[config.mk]
export PLATFORM = asap7
export DESIGN_NAME = imem_loader
export DESIGN_NICKNAME = d
export VERILOG_FILES = /design/src/rtl/imem_loader.sv
export SDC_FILE = /design/constraint.sdc
export NUM_CORES = 1
export LEC_CHECK = 0
export ABC_CLOCK_PERIOD_IN_PS = 251
export BUFFER_PORTS_ARGS = -buffer_cell BUFx2_ASAP7_75t_R
export CAP_MARGIN = 5
export CORE_MARGIN = 1
export CORE_UTILIZATION = 36
export CORNER = BC
export CTS_CLUSTER_SIZE = 12
export DETAILED_ROUTE_END_ITERATION = 6
export HOLD_SLACK_MARGIN = 15.0
export SYNTH_ARGS = -nofsm -noshare
export SYNTH_HDL_FRONTEND = slang
export SYNTH_SLANG_ARGS = --single-unit
[constraint.sdc]
# times in ps, capacitances in fF
create_clock -name clk -period 251 [get_ports clk]
set_input_delay 25.1 -clock clk [delete_from_list [all_inputs] [get_ports clk]]
set_output_delay 25.1 -clock clk [all_outputs]
set_load 1 [all_outputs]
[src/rtl/imem_loader.sv]
// Byte-stream to instruction-memory loader: assembles 4 bytes per word and
// writes word_count words across two 512-word banks, then pulses done.
module imem_loader #(
    parameter bit BIG_ENDIAN = 1'b1
) (
    input  logic        clk,
    input  logic        reset,
    input  logic        start,
    input  logic [10:0] word_count,
    input  logic        in_valid,
    input  logic [7:0]  in_byte,
    output logic        in_ready,
    output logic        we0,
    output logic        we1,
    output logic [8:0]  waddr,
    output logic [31:0] wdata,
    output logic        busy,
    output logic        done,
    output logic        err
);

    typedef enum logic [1:0] {IDLE, RECV, WRITE} state_t;

    state_t      state, state_nxt;
    logic [9:0]  widx;
    logic [9:0]  last_idx;
    logic [1:0]  bcnt;
    logic [31:0] asm_word;
    logic [31:0] asm_nxt;
    logic        legal;
    logic        accept;
    logic        last;

    assign legal  = (word_count != 11'd0) && (word_count <= 11'd1024);
    assign accept = in_valid && (state == RECV);
    assign last   = (widx == last_idx);

    // Shift-in keeps partial words intact across in_valid gaps.
    always_comb begin
        asm_nxt = asm_word;
        if (BIG_ENDIAN)
            asm_nxt = {asm_word[23:0], in_byte};
        else
            asm_nxt = {in_byte, asm_word[31:8]};
    end

    always_ff @(posedge clk) begin
        if (reset)
            state <= IDLE;
        else
            state <= state_nxt;
    end

    always_comb begin
        state_nxt = state;
        case (state)
            IDLE:    if (start && legal) state_nxt = RECV;
            RECV:    if (accept && bcnt == 2'd3) state_nxt = WRITE;
            WRITE:   state_nxt = last ? IDLE : RECV;
            default: state_nxt = IDLE;
        endcase
    end

    always_comb begin
        in_ready = (state == RECV);
        busy     = (state != IDLE);
        we0      = (state == WRITE) && !widx[9];
        we1      = (state == WRITE) && widx[9];
        done     = (state == WRITE) && last;
    end

    // word_count of 1024 wraps to 0 in 10 bits, so last_idx = 1023 as required.
    always_ff @(posedge clk) begin
        if (reset) begin
            widx     <= '0;
            last_idx <= '0;
            bcnt     <= '0;
            asm_word <= '0;
            waddr    <= '0;
            wdata    <= '0;
            err      <= 1'b0;
        end else begin
            case (state)
                IDLE: begin
                    if (start) begin
                        if (legal) begin
                            widx     <= '0;
                            bcnt     <= '0;
                            asm_word <= '0;
                            last_idx <= word_count[9:0] - 10'd1;
                            err      <= 1'b0;
                        end else begin
                            err <= 1'b1;
                        end
                    end
                end
                RECV: begin
                    if (accept) begin
                        bcnt     <= bcnt + 2'd1;
                        asm_word <= asm_nxt;
                        if (bcnt == 2'd3) begin
                            waddr <= widx[8:0];
                            wdata <= asm_nxt;
                        end
                    end
                end
                WRITE: widx <= widx + 10'd1;
                default: ;
            endcase
        end
    end

endmodule

### Word-level counts from Yosys, hierarchy flattened

Index checks and enable logic that the tools add are counted.

* flip-flop bits (word level): 90
* logic and storage cells: 56

* $add $sub $neg: 3
* order comparisons: 1
* eq/ne operators: 9
* muxes and demuxes: 16
* reduce and logical (&&, ||, !) cells: 19

Operators with widths (number)
* two-way mux 24 bit: 3
* one-hot mux 24 bit (2 select lines): 1
* two-way mux 10 bit: 2
* one-hot mux 10 bit (2 select lines): 1
* <= comparator 11 bit (second input constant): 1
* nonzero test 11 bit: 1
* adder 10 x 1 -> 10 bit (second input constant): 1
* == test 10 bit: 1
* two-way mux 2 bit: 5
* subtractor 10 x 1 -> 10 bit (second input constant): 1
* AND reduction 3 bit: 3
* logical AND 1 bit: 7
* inequality test 2 bit (second input constant): 3
* one-hot mux 2 bit (3 select lines): 1
* nonzero test 2 bit: 3
* == test 2 bit (second input constant): 2
* inequality test 2 x 1 -> 1 bit (second input constant): 2
* one-hot mux 2 bit (2 select lines): 1
* AND reduction 2 bit: 2
* AND reduction 4 bit: 1
* adder 2 x 1 -> 2 bit (second input constant): 1
* == test 2 x 1 -> 1 bit (second input constant): 1
* logical NOT 2 bit: 1
* two-way mux 1 bit: 2
* logical NOT 1 bit: 1

### Logic depth before layout (Yosys ltp)

Gate-level depths: netlist (run 1).

* word-level depth: 5
* gate-level depth with buffers: 8

### Least setup slack after synthesis (run 1)

No wires, ideal clock.

* path type: input to register
* start point: input word_count[3]
* end point: register bcnt[1]
* library setup time: 15.3 ps
* arrival time: 203.7 ps
* slack: 32.0 ps
* stages: 8
* buffers on the path: 2
* cells stage by stage: OR4x1 > OR4x1 > XNOR2x2 > OR2x2 > BUFx6f > AND2x4 > BUFx3 > AND3x1

* longest elaborated chain between the ends: 4

Ends and longest elaborated chain
* from (decl): RTL line 9 `input logic [10:0] word_count,`
* <= comparator 11 bit or nonzero test 11 bit (tied branches): RTL line 34 `assign legal = (word_count != 11'd0) && (word_count <= 11'd1024);`
* logical AND 1 bit (*): RTL line 34
* inequality test 2 bit (no line) (*)
* AND reduction 4 bit (no line) (*)
* to (signal assigned): RTL line 99 `bcnt <= bcnt + 2'd1;`
* to (decl): RTL line 27 `logic [1:0] bcnt;`

Mark *: on every way between the ends. The rest lies on a longest branch, timed or not.
A chain may end at the register's enable or synchronous reset.

### Final worst setup path (run 1)

* start point: register state[1]
* end point: output done

* longest elaborated chain between the ends: 2

Ends and longest elaborated chain
* from (decl): RTL line 24 `state_t state, state_nxt;`
* from (signal assigned): RTL line 51 `state <= state_nxt;`
* == test 2 bit: RTL line 69 `done = (state == WRITE) && last;`
* logical AND 1 bit: RTL line 69
* to (decl): RTL line 18 `output logic done,`

Every way passes these cells.

==> flow_metrics.tcl, run 1 <==
set metrics [dict create \
    required_ps 226 \
    crit_arrival_ps 219 \
    core_um2 161.7 \
    finalSetupViolCount 0 \
    syn_nets 477 \
    relSlewSlack_pct 71.66 \
    wl_m2_um 464 \
    vdd_ir_drop_max_v 0.002823 \
    antenna_left 0 \
    grt_max_degree 49 \
    port_buffers 69 \
    yosys-top-cells-area "DFFHQNx1 45%, OA211x2 14%, NAND2x1 9.7%" \
    grt_usage_pct 6.327 \
    timing.rr.start "state[1]$_SDFFE_PP0P_" \
    initial_utilization_pct 36.31 \
    rsz0062_at_grt "true" \
    wl_m4_um 72 \
    clk_pin_slew_ps 19 \
    timing.max_cap.violations 0 \
    yosysWarnings 1 \
    reg2reg_slack_ps 36 \
    grt_pass1_vias 3818 \
    worstSetupEndpointType "primary output" \
    tightest_slew_ps 90.70 \
    min_to "last_idx[6]$_SDFFE_PP0P_" \
    dpl.cell_count 599 \
    yosysTopAreaCell "DFFHQNx1" \
    syn-cell-area_um2 58.71 \
    path_common_cell "OR4x1" \
    start_kind "register" \
    dr_wl_m3_um 503 \
    die_area_um2 218.2 \
    synthTopCellsByCount "90 x DFFHQNx1, 83 x INVx1, 68 x OA211x2, 65 x NAND2x1, 24 x BUFx2" \
    final_util_pct 42.86 \
    wl_mm 1.085 \
    synthCells 454 \
    leakage_nw 45.33 \
    syn_avg_cell_area_um2 0.1293 \
    cp_slowest_cell "DFFHQNx1" \
    yosysMostFrequentCell "DFFHQNx1" \
    drive_gt1_share_pct 46.28 \
    synth_flop_cell "DFFHQNx1" \
    outcome "finished, final reports clean" \
    min-delay-start "word_count[5]" \
    clockRootBuffer "BUFx4" \
    ys_seq_elements 90 \
    cp_slowest_stage_delay_ps 57 \
    fin_cells 645 \
    via_per_inst 6.101 \
    skew_ps 3.272 \
    async_flop_share_pct 0 \
    gp_congestion 0.5180 \
    row_count 47 \
    dp_hpwl_um 782.3 \
    holdPathStages 4 \
    wl_per_cell_um 1.682 \
    io_pins 70 \
    yosys.cell_types.count 25 \
    antennaDiodeCount 0 \
    cts-buffers-inserted 9 \
    grt_pass1_wl_mm 1.761 \
    rr_worst_depth 6 \
    path_delay_family "simple AND/OR/NAND/NOR gates" \
    grt_overflow_total 0 \
    maxSlewViolCount 0 \
    cts_tree "built" \
    die_y_um 14.77 \
    power_w 0.001012 \
    htree_levels 3 \
    vias 3935 \
    clock.fmax_mhz 4089 \
    numClockSinks 90 \
    drcViolationCount 0 \
    crit_type "register to primary output" \
    p_per_area_nw_per_um2 14600 \
    final_hold_viol_count 0 \
    yosysSeqAreaShare_pct 44.70 \
    drtIter0Drc 159 \
    reg2reg_to "wdata[26]$_SDFFE_PP0P_" \
    cp_max_fo 8 \
    crit_buf_inv 2 \
    final_nets 570 \
    die_x_um 14.77 \
    cts_buffer_depth 2 \
    dr.pass1.iters 3 \
    path_cells "AO21x1 -> OR4x1 -> OR4x1 -> OR2x2 -> INVx2 -> BUFx3" \
    clock_latency_ps 48 \
    tns_ps 0 \
    min_period_ps 244.6 \
    yosysTopAreaCellShare_pct 44.70 \
    fin_crit_sh_pct 97.44 \
    hold_path.class "primary input to register" \
    area_growth_pct 18.05 \
]
repair_timing:
action / 4_1_cts / 5_1_grt
resized for setup: 1 / 2
pin swaps: 0 / 2
endpoints found under the setup margin: 1 / 1
endpoints found under the hold margin: 33 / 0
hold buffers: 29 / 0
setup buffers: 0 / 2
final cells by class:
cell class | count | area (µm²)
fillers | 818 | 92.41
multi-input cells | 254 | 26.73
flip-flops and latches | 90 | 26.26
repair buffers | 109 | 8.296
inverters | 83 | 3.645
well taps | 94 | 2.741
clock buffers | 14 | 1.575
clock inverters | 1 | 0.07290
metrics by stage:
stage	instance area, µm²	hold WS [ps]	setup WS [ps]
4_1_cts	69.11	16.58	1.800
3_5_place_dp	65.33	40.55	14.95
2_1_floorplan	58.71	39.21	31.99
5_1_grt	69.31	16.64	-2.075
6_report	69.31	19.05	6.428
3_3_place_gp	65.33	40.89	17.52
state kept, by name, summed over array words and instances, names as in the netlist:
register / count
widx: 10
last_idx: 10
waddr: 9
state: 2
bcnt: 2
err: 1
wdata: 32
asm_word: 24
worst reg2reg max path: cells and delay by family (launching register included):
kind                   cells  stage delay (ps)
buffers and inverters      1               21
DFF                        1               59
and+or+nand+nor            4              107
AOI/OAI and AO/OA          1               22
worst max path at each step:
stage,startpoint,to,depth (start not counted)
6_report,state[1]$_SDFFE_PP0P_,done,6
5_1_grt,widx[6]$_SDFFE_PP0P_,done,7
4_1_cts,widx[6]$_SDFFE_PP0P_,done,7
3_5_place_dp,word_count[5],asm_word[4]$_SDFFE_PP0P_,8
3_3_place_gp,word_count[5],asm_word[3]$_SDFFE_PP0P_,8
2_1_floorplan,word_count[3],bcnt[1]$_SDFFE_PP0P_,8
kinds of logic (layout without fill, tap and decap cells):
family / Yosys count / count (layout) / share of synthesized area [%]
AO/OA/AOI/OAI: 114 / 114 / 22.47
XOR/XNOR: 15 / 15 / 4.097
buffers and inverters: 110 / 207 / 9.809
flip-flops: 90 / 90 / 44.70
AND/OR/NAND/NOR: 125 / 125 / 18.92
layout by cell type, fill, tap and decap left out, types with 7 or more instances in the layout:
cell	synthesis	layout
AND2x2	12	12
AND3x1	7	7
BUFx2	24	98
BUFx3	1	9
BUFx4	0	9
DFFHQNx1	90	89
INVx1	83	82
NAND2x1	65	65
OA211x2	68	68
OA21x2	20	20
OAI21x1	8	8
OR2x2	12	12
OR3x1	14	13
OR4x1	8	8
XNOR2x2	8	8
XOR2x2	7	7
power breakdown:
part | internal [W] | switching, W | total [W]
Sequential | 0.000559 | 0.00000990 | 0.000569
Clock | 0.000148 | 0.000179 | 0.000328
Combinational | 0.0000602 | 0.0000555 | 0.000116
layer usage:
layer	global-route usage, %	up-vias	share of wire [%]
M7	0	-	0
M6	0	0	0
M5	2.633	0	4.2
M4	2.233	50	6.6
M3	12.03	146	46
M2	14.15	2067	43
M1	-	1672	-
Power figures use the tool's default switching activity.
==> inputs of run 2 (changes only) <==
--- a/config.mk
+++ b/config.mk
@@ -14,6 +14,7 @@
 export CTS_CLUSTER_SIZE = 12
 export DETAILED_ROUTE_END_ITERATION = 6
 export HOLD_SLACK_MARGIN = 15.0
+export MAX_ROUTING_LAYER = M5
 export SYNTH_ARGS = -nofsm -noshare
 export SYNTH_HDL_FRONTEND = slang
 export SYNTH_SLANG_ARGS = --single-unit
==> flow_metrics.tcl, run 2 (synthesized netlist as in run 1, its figures left out) <==
set metrics [dict create \
    outcome "finished, final reports clean" \
    clock_latency_ps 48 \
    htree_levels 3 \
    holdPathStages 4 \
    biggestRegsByFlops "wdata (32), asm_word (24)" \
    tightest_slew_ps 91.90 \
    final_common_cell "BUFx2" \
    cts_buffer_depth 2 \
    maxSlewViolCount 0 \
    min-delay-start "word_count[0]" \
    rr_worst_depth 6 \
    gp_congestion 0.5403 \
    worstSetupEndpointType "primary output" \
    multi_input_area_um2 26.74 \
    antenna_left 0 \
    final_util_pct 42.82 \
    largest_reg_flops 32 \
    final_cell_mix "98 x BUFx2, 88 x DFFHQNx1, 82 x INVx1, 68 x OA211x2, 65 x NAND2x1" \
    fillerInstances 834 \
    die_y_um 14.77 \
    min_period_ps 245.5 \
    via_per_inst 6.107 \
    area_growth_pct 17.95 \
    rsz0062_at_grt "true" \
    row_count 47 \
    dp_hpwl_um 778.1 \
    vdd_ir_drop_max_v 0.003293 \
    use_m3_pct 12.24 \
    grt_usage_pct 8.331 \
    initial_utilization_pct 36.31 \
    wl_mm 1.091 \
    grt_pass1_wl_mm 1.776 \
    drcViolationCount 0 \
    antennaDiodeCount 0 \
    core_um2 161.7 \
    fin_crit_sh_pct 97.81 \
    crit_arrival_ps 220 \
    clock.fmax_mhz 4073 \
    seq_area_um2 26.27 \
    port_buffers 69 \
    busiest_layer "M2" \
    dr.pass1.iters 4 \
    final_hold_viol_count 0 \
    p_per_area_nw_per_um2 14610 \
    grt_overflow_total 0 \
    drive_gt1_share_pct 46.55 \
    max_flop_register "wdata" \
    hold_path.class "primary input to register" \
    timing.rr.start "state[1]$_SDFFE_PP0P_" \
    start_kind "register" \
    grt_pass1_vias 3816 \
    grt_use_m2_pct 14.09 \
    final_nets 569 \
    numClockSinks 90 \
    drtIter0Drc 125 \
    die_area_um2 218.2 \
    reg2reg_to "wdata[26]$_SDFFE_PP0P_" \
    min_to "last_idx[0]$_SDFFE_PP0P_" \
    die_x_um 14.77 \
    wl_per_cell_um 1.694 \
    power_w 0.001012 \
    grtUsagem4_pct 2.141 \
    skew_ps 3.369 \
    cts_tree "built" \
    clockRootBuffer "BUFx4" \
    required_ps 226 \
    clk_pin_slew_ps 20 \
    crit_type "register to primary output" \
    reg2reg_slack_ps 38 \
    io_pins 70 \
    vias 3933 \
    finalSetupViolCount 0 \
    whs_ps 18.71 \
    cts-buffers-inserted 9 \
    leakage_nw 45.25 \
    timing.max_cap.violations 0 \
    relSlewSlack_pct 71.28 \
    grt_max_degree 49 \
    cp_max_fo 4 \
]
-- run 2: worst max-delay path: stages, from the launching register on --
cell and delay [ps]:
DFFHQNx1 49, XOR2x2 26, AO21x1 15, AO221x1 21
OR4x1 24, OR2x2 18, INVx1 6, BUFx3 12
-- run 2: how the worst max path moves through the flow --
| stage | startpoint | end | slack (ps) |
|---|---|---|---|
| finish | widx[6]$_SDFFE_PP0P_ | done | 5 |
| global route | widx[6]$_SDFFE_PP0P_ | done | -3 |
| CTS | widx[5]$_SDFFE_PP0P_ | done | 2 |
| detailed placement | word_count[5] | asm_word[7]$_SDFFE_PP0P_ | 15 |
| global placement | word_count[5] | asm_word[3]$_SDFFE_PP0P_ | 17 |
| floorplan | word_count[3] | bcnt[1]$_SDFFE_PP0P_ | 32 |
-- run 2: timing repair --
item	in CTS	in global routing
pin swaps	0	2
gates resized for setup	1	4
setup buffers	0	1
hold buffers	29	0
gates cloned	0	0
hold endpoints to repair	33	0
endpoints found under the setup margin	1	1
-- run 2: per-stage QoR --
stage	setup slack [ps]	cell area, µm²	instances	TNS (ps)
final	5.485	69.26	644	0
after global routing	-3.198	69.26	644	-3.198
after CTS	1.854	69.11	643	0
after detailed placement	15.41	65.33	599	0
after global placement	17.44	65.33	599	0
after floorplan	31.99	58.71	454	0
-- run 2: power breakdown --
| group | internal (W) | switching [W] |
|---|---|---|
| sequential | 0.000559 | 0.00000996 |
| combinational | 0.0000606 | 0.0000557 |
| clock | 0.000148 | 0.000179 |
-- run 2: cell type report --
type                            instances  area share (%)
Inverter                               83           5.263
Clock buffer                           14           2.274
Clock inverter                          1          0.1053
Timing Repair Buffer                  108           11.85
Sequential cell                        90           37.94
Tap cell                               94           3.958
Multi-Input combinational cell        254           38.61
-- run 2: per-layer routing --
layer  share of wire (%)  vias to the layer above  routed length [µm]
M6                     0                        0                   0
M5                   4.9                        0                  53
M4                   5.9                       52                  64
M2                    43                     2075                 467
M7                     0                        -                   0
M3                    46                      136                 506
M1                     -                     1670                   -
==> inputs of run 3 (changes only) <==
--- a/config.mk
+++ b/config.mk
@@ -5,6 +5,7 @@
 export SDC_FILE = /design/constraint.sdc
 export NUM_CORES = 1
 export LEC_CHECK = 0
+export ABC_AREA = 1
 export ABC_CLOCK_PERIOD_IN_PS = 251
 export BUFFER_PORTS_ARGS = -buffer_cell BUFx2_ASAP7_75t_R
 export CAP_MARGIN = 5
==> flow_metrics.tcl, run 3 <==
set metrics [dict create \
    outcome "finished, final reports clean" \
    tns_ps 0 \
    via_per_inst 6.179 \
    cts_buffer_depth 2 \
    grt_pass1_vias 4395 \
    clockRootBuffer "BUFx4" \
    yosys-top-cells-area "DFFHQNx1 39%, OA21x2 13%, NAND3x1 8.3%" \
    initial_utilization_pct 36.64 \
    synth_flop_cell "DFFHQNx1" \
    dr_wl_m3_um 568 \
    yosysMostFrequentCell "INVx1" \
    numClockSinks 90 \
    yosys.cell_types.count 29 \
    worstSetupEndpointType "primary output" \
    cp_slowest_cell "DFFHQNx1" \
    fin_cells 732 \
    max_flop_register "wdata" \
    cts_tree "built" \
    die_area_um2 246.5 \
    port_buffers 69 \
    antenna_left 0 \
    min_period_ps 226.2 \
    p_per_area_nw_per_um2 13190 \
    clk_pin_slew_ps 21 \
    yosysSeqAreaShare_pct 38.83 \
    skew_ps 3.362 \
    yosysTopAreaCellShare_pct 38.83 \
    cp_slowest_stage_delay_ps 53 \
    maxSlewViolCount 0 \
    cts_setup_buffers 0 \
    clock_latency_ps 49 \
    finalSetupViolCount 0 \
    timing.max_cap.violations 0 \
    path_cells "INVx1 -> BUFx3 -> AND3x1 -> BUFx2" \
    tightest_slew_ps 125.9 \
    vias 4523 \
    start_kind "register" \
    relSlewSlack_pct 60.64 \
    wl_per_cell_um 1.735 \
    wl_m4_um 59 \
    final_hold_viol_count 0 \
    cp_max_fo 29 \
    biggestRegsByFlops "wdata (32), asm_word (24)" \
    hold_path.class "primary input to register" \
    rr_worst_depth 8 \
    leakage_nw 53.13 \
    final_cell_mix "109 x BUFx2, 101 x INVx1, 90 x DFFHQNx1, 85 x OA21x2, 41 x AOI21x1" \
    gp_congestion 0.5600 \
    row_count 50 \
    required_ps 226 \
    dr.pass1.iters 5 \
    core_um2 184.4 \
    synthCells 528 \
    io_pins 70 \
    final_common_cell "BUFx2" \
    cts-buffers-inserted 9 \
    fin_crit_sh_pct 90.11 \
    vdd_ir_drop_max_v 0.003039 \
    final_nets 650 \
    syn_nets 551 \
    syn-cell-area_um2 67.58 \
    dpl.cell_count 676 \
    grt_max_degree 40 \
    wl_mm 1.270 \
    drcViolationCount 0 \
    drive_gt1_share_pct 41.77 \
    fillerInstances 928 \
    synthTopCellsByCount "101 x INVx1, 90 x DFFHQNx1, 85 x OA21x2, 41 x AOI21x1, 35 x NAND3x1" \
    yosysWarnings 1 \
    holdPathStages 5 \
    htree_levels 3 \
    clock.fmax_mhz 4421 \
    top_layer "M5" \
    antennaDiodeCount 0 \
    multi_input_area_um2 33.83 \
    rsz0062_at_grt "false" \
    wl_m2_um 592 \
    seq_area_um2 26.24 \
    reg2reg_slack_ps 32 \
    die_y_um 15.70 \
    die_x_um 15.70 \
    crit_arrival_ps 201 \
    crit_type "register to primary output" \
    dp_hpwl_um 908.4 \
    ys_seq_elements 90 \
    grt_pass1_wl_mm 2.083 \
    syn_avg_cell_area_um2 0.1280 \
    yosysTopAreaCell "DFFHQNx1" \
    grt_usage_pct 8.462 \
    area_growth_pct 16.68 \
    async_flop_share_pct 0 \
    grt_overflow_total 0 \
    drtIter0Drc 90 \
    largest_reg_flops 32 \
]
==> run 3: logic make-up after synthesis <==
family | count (synthesis) | share of synthesized area [%]
AO/OA/AOI/OAI | 153 | 24.19
XOR/XNOR | 13 | 3.085
buffers and inverters | 138 | 11.11
flip-flops | 90 | 38.83
AND/OR/NAND/NOR | 134 | 22.78
==> run 3: stage by stage <==
step                total power (W)  hold WS (ps)  utilization [%]  worst slack (ps)  instance area, µm²
finish                     0.001040         16.79            42.75             24.82               78.85
floorplan                 0.0006661         30.67                -             52.50               67.58
global placement          0.0006828         37.79            40.11             41.03               73.98
detailed placement        0.0006836         38.17            40.11             36.09               73.98
global route               0.001065         15.24            42.75             16.21               78.85
CTS                        0.001045         15.13            42.75             22.47               78.85
==> run 3: path summary, 6_finish.rpt <==
| check | from | to |
|---|---|---|
| worst max-delay path | state[1]$_SDFFE_PP0P_ | we0 |
| worst min-delay path | word_count[2] | last_idx[2]$_SDFFE_PP0P_ |
| worst max register to register | state[0]$_SDFFE_PP0P_ | wdata[6]$_SDFFE_PP0P_ |
| worst min register to register | last_idx[5]$_SDFFE_PP0P_ | last_idx[5]$_SDFFE_PP0P_ |
==> run 3: critical path: cells and delay by family, from the launching register on <==
kind | cells | cell delay [ps]
flip-flops | 1 | 53
AND/OR/NAND/NOR | 1 | 27
buffers and inverters | 3 | 64
==> run 3: routing by layer <==
| layer | up-vias | GRT usage [%] |
|---|---|---|
| M1 | 1913 | - |
| M2 | 2414 | 15.99 |
| M3 | 153 | 11.83 |
| M4 | 43 | 1.299 |
| M5 | 0 | 2.750 |
| M6 | 0 | - |
| M7 | - | - |
==> run 3: timing repair <==
action / in CTS / in global routing
gates resized for setup: 0 / 0
endpoints found under the hold margin: 27 / 0
hold buffers: 40 / 0
==> run 3: area by class of cell <==
cell class              instances  share of cell area (%)
clock inverters                 4                  0.4623
multi-input cells             300                   42.90
flip-flops and latches         90                   33.28
clock buffers                  12                   2.016
well taps                     100                   3.698
repair buffers                122                   11.82
inverters                     104                   5.825
==> run 3: where the power goes <==
part | switching [W] | internal (W) | leakage (nW)
clock | 0.000199 | 0.000169 | 1.59
combinational | 0.0000691 | 0.0000491 | 36.7
sequential | 0.00000632 | 0.000547 | 14.8
total | 0.000275 | 0.000765 | 53.1
